<file path="config.mk">
export PLATFORM = ihp-sg13g2
export DESIGN_NAME = data_cache
export DESIGN_NICKNAME = d
export VERILOG_FILES = /design/src/rtl/mips_mem_pkg.sv /design/src/rtl/data_cache_array.sv /design/src/rtl/data_cache.sv
export SDC_FILE = /design/constraint.sdc
export NUM_CORES = 2
export LEC_CHECK = 0
export ABC_CLOCK_PERIOD_IN_PS = 8800
export BUFFER_PORTS_ARGS = -buffer_cell sg13g2_buf_1
export CAP_MARGIN = 25
export CORE_MARGIN = 20
export CORE_UTILIZATION = 47
export DETAILED_ROUTE_END_ITERATION = 12
export REMOVE_ABC_BUFFERS = 1
export SYNTH_ARGS = -nofsm -noshare
export SYNTH_HDL_FRONTEND = slang
export SYNTH_SLANG_ARGS = --single-unit
</file>
<file path="constraint.sdc">
create_clock -name CLK -period 8.8 [get_ports CLK]
set_clock_uncertainty 0.05 [all_clocks]
set_input_delay 1.76 -clock CLK [delete_from_list [all_inputs] [get_ports CLK]]
set_output_delay 1.76 -clock CLK [all_outputs]
set_load 0.02 [all_outputs]
</file>
<file path="src/rtl/mips_mem_pkg.sv">
// Shared definitions for the MEM-stage data cache: geometry defaults, field widths
// and the controller state type.
package mips_mem_pkg;

  localparam int unsigned LINES_DEF    = 16;
  localparam int unsigned WORDS_DEF    = 4;
  localparam int unsigned OFFSET_W_DEF = $clog2(WORDS_DEF);
  localparam int unsigned INDEX_W_DEF  = $clog2(LINES_DEF);
  localparam int unsigned TAG_W_DEF    = 32 - INDEX_W_DEF - OFFSET_W_DEF - 2;

  typedef enum logic [1:0] {
    S_IDLE   = 2'd0,
    S_REFILL = 2'd1,
    S_WRITE  = 2'd2,
    S_WDONE  = 2'd3
  } cache_state_t;

  function automatic int unsigned tag_width(input int unsigned lines, input int unsigned words);
    return 32 - $clog2(lines) - $clog2(words) - 2;
  endfunction

endpackage

</file>
<file path="src/rtl/data_cache_array.sv">
// Direct-mapped line storage: valid/tag per line plus WORDS data words, one combinational
// read port, one word write port, a tag/valid update port and a bulk invalidate.
module data_cache_array
  import mips_mem_pkg::*;
#(
  parameter  int unsigned LINES = LINES_DEF,
  parameter  int unsigned WORDS = WORDS_DEF,
  parameter  int unsigned TAG_W = TAG_W_DEF,
  localparam int unsigned IDX_W = $clog2(LINES),
  localparam int unsigned OFF_W = $clog2(WORDS)
) (
  input  logic             i_clk,
  input  logic             i_inval,
  input  logic [IDX_W-1:0] i_index,
  input  logic [OFF_W-1:0] i_rd_offset,
  output logic             o_rd_valid,
  output logic [TAG_W-1:0] o_rd_tag,
  output logic [31:0]      o_rd_word,
  input  logic             i_word_we,
  input  logic [OFF_W-1:0] i_wr_offset,
  input  logic [31:0]      i_wr_word,
  input  logic             i_tag_we,
  input  logic             i_tag_valid,
  input  logic [TAG_W-1:0] i_tag
);

  logic [LINES-1:0] r_valid;
  logic [TAG_W-1:0] r_tag  [LINES];
  logic [31:0]      r_data [LINES][WORDS];

  assign o_rd_valid = r_valid[i_index];
  assign o_rd_tag   = r_tag[i_index];
  assign o_rd_word  = r_data[i_index][i_rd_offset];

  always_ff @(posedge i_clk) begin
    if (i_inval) begin
      r_valid <= '0;
    end else if (i_tag_we) begin
      r_valid[i_index] <= i_tag_valid;
    end
  end

  // Tag and data contents are meaningless until the valid bit says otherwise.
  always_ff @(posedge i_clk) begin
    if (i_tag_we) begin
      r_tag[i_index] <= i_tag;
    end
    if (i_word_we) begin
      r_data[i_index][i_wr_offset] <= i_wr_word;
    end
  end

endmodule

</file>
<file path="src/rtl/data_cache.sv">
// Write-through, read-allocate direct-mapped data cache sitting in the MEM stage;
// stalls the pipeline while a line refills or a store goes out to backing memory.
//   state  | meaning
//   IDLE   | serve load hits; detect load miss or store
//   REFILL | fetch WORDS beats of the missing line
//   WRITE  | push latched store to memory, update line on hit
//   WDONE  | release stall one cycle so the store is not reissued
module data_cache
  import mips_mem_pkg::*;
#(
  parameter int unsigned LINES = LINES_DEF,
  parameter int unsigned WORDS = WORDS_DEF
) (
  input  logic        CLK,
  input  logic        RESET,
  input  logic        MemRead,
  input  logic        MemWrite,
  input  logic [31:0] Address,
  input  logic [31:0] Write_Data,
  output logic [31:0] Read_data,
  output logic        Stall,
  output logic        mem_req,
  output logic        mem_we,
  output logic [31:0] mem_addr,
  output logic [31:0] mem_wdata,
  input  logic        mem_ready,
  input  logic [31:0] mem_rdata
);

  localparam int unsigned OFF_W  = $clog2(WORDS);
  localparam int unsigned IDX_W  = $clog2(LINES);
  localparam int unsigned TAG_W  = tag_width(LINES, WORDS);
  localparam int unsigned IDX_LO = 2 + OFF_W;
  localparam int unsigned TAG_LO = IDX_LO + IDX_W;

  cache_state_t     r_state, w_next;
  logic [OFF_W-1:0] r_beat;
  logic [31:2]      r_addr;
  logic [31:0]      r_wdata;

  logic [31:0]      w_lk_addr;
  logic [IDX_W-1:0] w_index;
  logic [OFF_W-1:0] w_offset;
  logic [TAG_W-1:0] w_tag;
  logic             w_rd_valid;
  logic [TAG_W-1:0] w_rd_tag;
  logic [31:0]      w_rd_word;
  logic             w_hit;
  logic             w_last;
  logic             w_word_we;
  logic [OFF_W-1:0] w_wr_offset;
  logic [31:0]      w_wr_word;
  logic             w_tag_we;
  logic             w_tag_valid;
  logic             w_unused;

  // A pending store looks up the line with its latched address, everything else with the live one.
  assign w_lk_addr = (r_state == S_WRITE) ? {r_addr, 2'b00} : Address;
  assign w_index   = w_lk_addr[TAG_LO-1:IDX_LO];
  assign w_offset  = w_lk_addr[IDX_LO-1:2];
  assign w_tag     = w_lk_addr[31:TAG_LO];
  assign w_hit     = w_rd_valid && (w_rd_tag == w_tag);
  assign w_last    = (r_beat == OFF_W'(WORDS - 1));
  assign w_unused  = ^{Address[1:0], w_lk_addr[1:0]};

  data_cache_array #(
    .LINES(LINES),
    .WORDS(WORDS),
    .TAG_W(TAG_W)
  ) u_array (
    .i_clk      (CLK),
    .i_inval    (RESET),
    .i_index    (w_index),
    .i_rd_offset(w_offset),
    .o_rd_valid (w_rd_valid),
    .o_rd_tag   (w_rd_tag),
    .o_rd_word  (w_rd_word),
    .i_word_we  (w_word_we),
    .i_wr_offset(w_wr_offset),
    .i_wr_word  (w_wr_word),
    .i_tag_we   (w_tag_we),
    .i_tag_valid(w_tag_valid),
    .i_tag      (w_tag)
  );

  always_ff @(posedge CLK) begin
    if (RESET) begin
      r_state <= S_IDLE;
      r_beat  <= '0;
      r_addr  <= '0;
      r_wdata <= '0;
    end else begin
      r_state <= w_next;
      if (r_state == S_IDLE && MemWrite) begin
        r_addr  <= Address[31:2];
        r_wdata <= Write_Data;
      end
      if (r_state == S_IDLE) begin
        r_beat <= '0;
      end else if (r_state == S_REFILL && mem_ready) begin
        r_beat <= r_beat + OFF_W'(1);
      end
    end
  end

  always_comb begin
    w_next      = r_state;
    Stall       = 1'b0;
    mem_req     = 1'b0;
    mem_we      = 1'b0;
    mem_addr    = '0;
    mem_wdata   = '0;
    Read_data   = '0;
    w_word_we   = 1'b0;
    w_wr_offset = w_offset;
    w_wr_word   = r_wdata;
    w_tag_we    = 1'b0;
    w_tag_valid = 1'b0;
    if (!RESET) begin
      case (r_state)
        S_IDLE: begin
          if (MemWrite) begin
            Stall  = 1'b1;
            w_next = S_WRITE;
          end else if (MemRead) begin
            if (w_hit) begin
              Read_data = w_rd_word;
            end else begin
              // Drop the old line now so an aborted refill never leaves a half-valid line.
              Stall    = 1'b1;
              w_tag_we = 1'b1;
              w_next   = S_REFILL;
            end
          end
        end
        S_REFILL: begin
          Stall       = 1'b1;
          mem_req     = 1'b1;
          mem_addr    = {Address[31:IDX_LO], r_beat, 2'b00};
          w_wr_offset = r_beat;
          w_wr_word   = mem_rdata;
          w_word_we   = mem_ready;
          if (mem_ready && w_last) begin
            w_tag_we    = 1'b1;
            w_tag_valid = 1'b1;
            w_next      = S_IDLE;
          end
        end
        S_WRITE: begin
          Stall     = 1'b1;
          mem_req   = 1'b1;
          mem_we    = 1'b1;
          mem_addr  = {r_addr, 2'b00};
          mem_wdata = r_wdata;
          w_word_we = mem_ready && w_hit;
          if (mem_ready) begin
            w_next = S_WDONE;
          end
        end
        S_WDONE: begin
          w_next = S_IDLE;
        end
        default: begin
          w_next = S_IDLE;
        end
      endcase
    end
  end

endmodule

</file>
==> metrics.cfg <==
[drt]
wl_metal3_um = 332000
routedWlPerCell_um = 39.9
dr.first_iter.drc_count = 11400
vias = 127000
drc = 0
metal4_length_um = 63700
drtAntennaViolNets = 0
routed_wirelength_um = 721000
vias_per_cell = 7.04
first_pass_iters = 5
wl_metal2_um = 320000

[clock_network]
clk_pin_slew_ns = 0.02
ctsHoldBuffers = 0
cts_buffers = 384
cts_resized = 0
cts-root-buf = buf_16
post-cts-setup-buffers = 0
clock-sinks = 2514
htree_levels = 6
clk-insertion-delay-late_ns = 0.50
cts_tree = done
clock_path_buffers = 4

[timing]
finalSetupViolations = 0
rsz0062_at_grt = no
period_needed_ns = 7.81
hold_violations = 0
slew-limit-headroom = 0.239
slew_viol_final = 0
finalCritPeriodShare = 0.888
fanout_violations = 5
clock.fmax_mhz = 128
timing.hold.ws_ns = 0.252
setup_ws_ns = 0.985
worst_slew_pin_slew_ns = 1.91
fin_tns_setup_ns = 0

[final_layout]
fill_cells = 28600
area_growth_syn_to_layout_pct = 12.8
layout_commonest_cell = a22oi_1
post-route-util = 0.535
fin_nets = 18100
layout_common_cells = a22oi_1, nor2_1, dfrbpq_1, tiehi, buf_1
drive_gt1_frac = 0.0295

[power_and_ir_drop]
pwr-share-comb = 0.070
internal-power_w = 0.0230
p_per_area_nw_per_um2 = 103
pwr-share-seq = 0.574
power_frac_clock = 0.356
p_sw_w = 0.00520
leakagePower_nw = 16400
power_switching_share = 0.184
peakVddDrop_v = 0.00362
finalPower_w = 0.0282

[run_status]
status = finished with violations
violations = max-fanout violations

[floorplanning]
die_x_um = 760
num_tap_cells = 0
io_pins = 200
die_y_um = 760
die-area_um2 = 578000
start_util = 0.474
rows = 189
core_um2 = 514000

[global_routing]
grt_pass1_wl_um = 1010000
grt_pass1_vias = 120000
track_usage = 0.153
overflow = 0
antenna_found_initial = 8
grt_max_degree = 17

[yosys]
syn_area_um2 = 244000
ys_seq_area_frac = 0.506
yosysWarnings = 1
syn_inst = 14400
synth-seq-cells = 2514
synth_area_per_cell_um2 = 16.9
synth.distinct_cells = 37

[flow_run]
maxCapViolCount = 0

[worst_setup_path]
worstPathMaxFanout = 8
endpoint_kind = output pin
worst-setup-path-type = primary input to output pin
start_kind = primary input
cp.arrival_ns = 6.00
cp.required_ns = 6.99

[worst_hold_path]
hp-class = flip-flop to flip-flop

[placement]
gp_congestion = 0.552
pre_cts_slack_ns = 0.926
portBuffers = 195
place_hpwl_um = 563000

worst max-delay path, stage by stage:
cell	delay (ns)
buf_1	0.19
nor2b_1	0.19
mux2_2	0.24
buf_2	0.20
buf_1	0.17
buf_1	0.21
buf_1	0.23
a22oi_1	0.12
a21oi_2	0.09
nor4_2	0.07
xor2_1	0.18
nand4_1	0.15
nor2_1	0.24
nand4_1	0.78
buf_2	0.37
a21oi_1	0.54
buf_1	0.25
cell usage after synthesis:
cell type / instances / area share
nor2_1: 2593 / 0.077
xnor2_1: 16 / 0.00095
nor2b_2: 1 / 0.000052
dlygate4sd2_1: 50 / 0.0030
nand4_1: 56 / 0.0025
or2_1: 11 / 0.00041
a221oi_1: 1 / 0.000060
a22oi_1: 3304 / 0.15
nor3_1: 57 / 0.0021
buf_8: 212 / 0.021
inv_1: 32 / 0.00072
nor2b_1: 10 / 0.00037
buf_1: 965 / 0.029
mux2_2: 4 / 0.00033
a21o_1: 36 / 0.0019
a21oi_1: 768 / 0.029
buf_4: 324 / 0.019
buf_16: 106 / 0.020
nand2b_1: 26 / 0.00097
nand2_1: 298 / 0.0089
or4_1: 1 / 0.000060
tiehi: 1 / 0.000030
nand2b_2: 1 / 0.000060
and3_1: 2 / 0.00010
dfrbpq_1: 2514 / 0.51
nand3_1: 1096 / 0.041
o21ai_1: 534 / 0.020
nor4_2: 11 / 0.00098
buf_2: 199 / 0.0074
and2_1: 589 / 0.022
a21oi_2: 12 / 0.00072
xor2_1: 9 / 0.00054
tielo: 1 / 0.000030
mux2_1: 408 / 0.030
nand3b_1: 16 / 0.00083
and4_1: 6 / 0.00036
nor4_1: 145 / 0.0065
registers in the layout, summed over array words and instances (netlist names):
name and flops:
u_array.r_data 2048, u_array.r_tag 384, r_wdata 32, r_addr 30, u_array.r_valid 16, r_beat 2
r_state 2
metrics by stage:
step                      cells  cell area, um^2
after detailed placement  17700           257000
after CTS                 18000           275000
final                     18100           275000
after global placement    17700           257000
after global routing      18000           275000
after floorplan           15100           238000
power groups by stage:
stage	clock [W]	combinational (W)	sequential (W)
2_1_floorplan	0	0.00124	0.0163
3_3_place_gp	0	0.00188	0.0163
3_5_place_dp	0	0.00190	0.0163
4_1_cts	0.00998	0.00191	0.0162
5_1_grt	0.0104	0.00214	0.0162
6_report	0.0101	0.00197	0.0162
metal layers:
layer / GRT usage / share of wire / up-vias
Metal5: 0.00227 / 0.0064 / -
Metal4: 0.0154 / 0.088 / 308
Metal3: 0.256 / 0.46 / 7360
Metal2: 0.346 / 0.44 / 60300
Metal1: - / - / 59200
area by class of cell:
cell class	instances	area [um^2]	area share
antenna	9	49.0	0.000178
clock buffer	390	17700	0.0644
clock inverter	1	5.44	0.0000198
inverter	32	174	0.000634
multi-input combinational	10000	96300	0.350
sequential	2514	123000	0.448
tie	2516	18300	0.0665
timing repair buffer	2583	19200	0.0697
worst paths after layout:
| check | from | end | slack [ns] | depth (start not counted) |
|---|---|---|---|---|
| setup reg to reg | r_state[0] | u_array.r_data[13][119] | 2.93 | 19 |
| hold reg to reg | u_array.r_valid[2] | u_array.r_valid[2] | 0.25 | 2 |
| hold / removal | u_array.r_valid[2] | u_array.r_valid[2] | 0.25 | 2 |
| setup / recovery | Address[4] | Read_data[0] | 0.99 | 17 |
kinds of logic after synthesis:
kind of cell              synth area share
and+or+nand+nor                      0.164
AOI/OAI and AO/OA                    0.198
DFF                                  0.506
buffers and inverters               0.0995
muxes                               0.0307
xor gates and xnor gates           0.00149
other                            0.0000596
(Power assumes the default switching activity.)
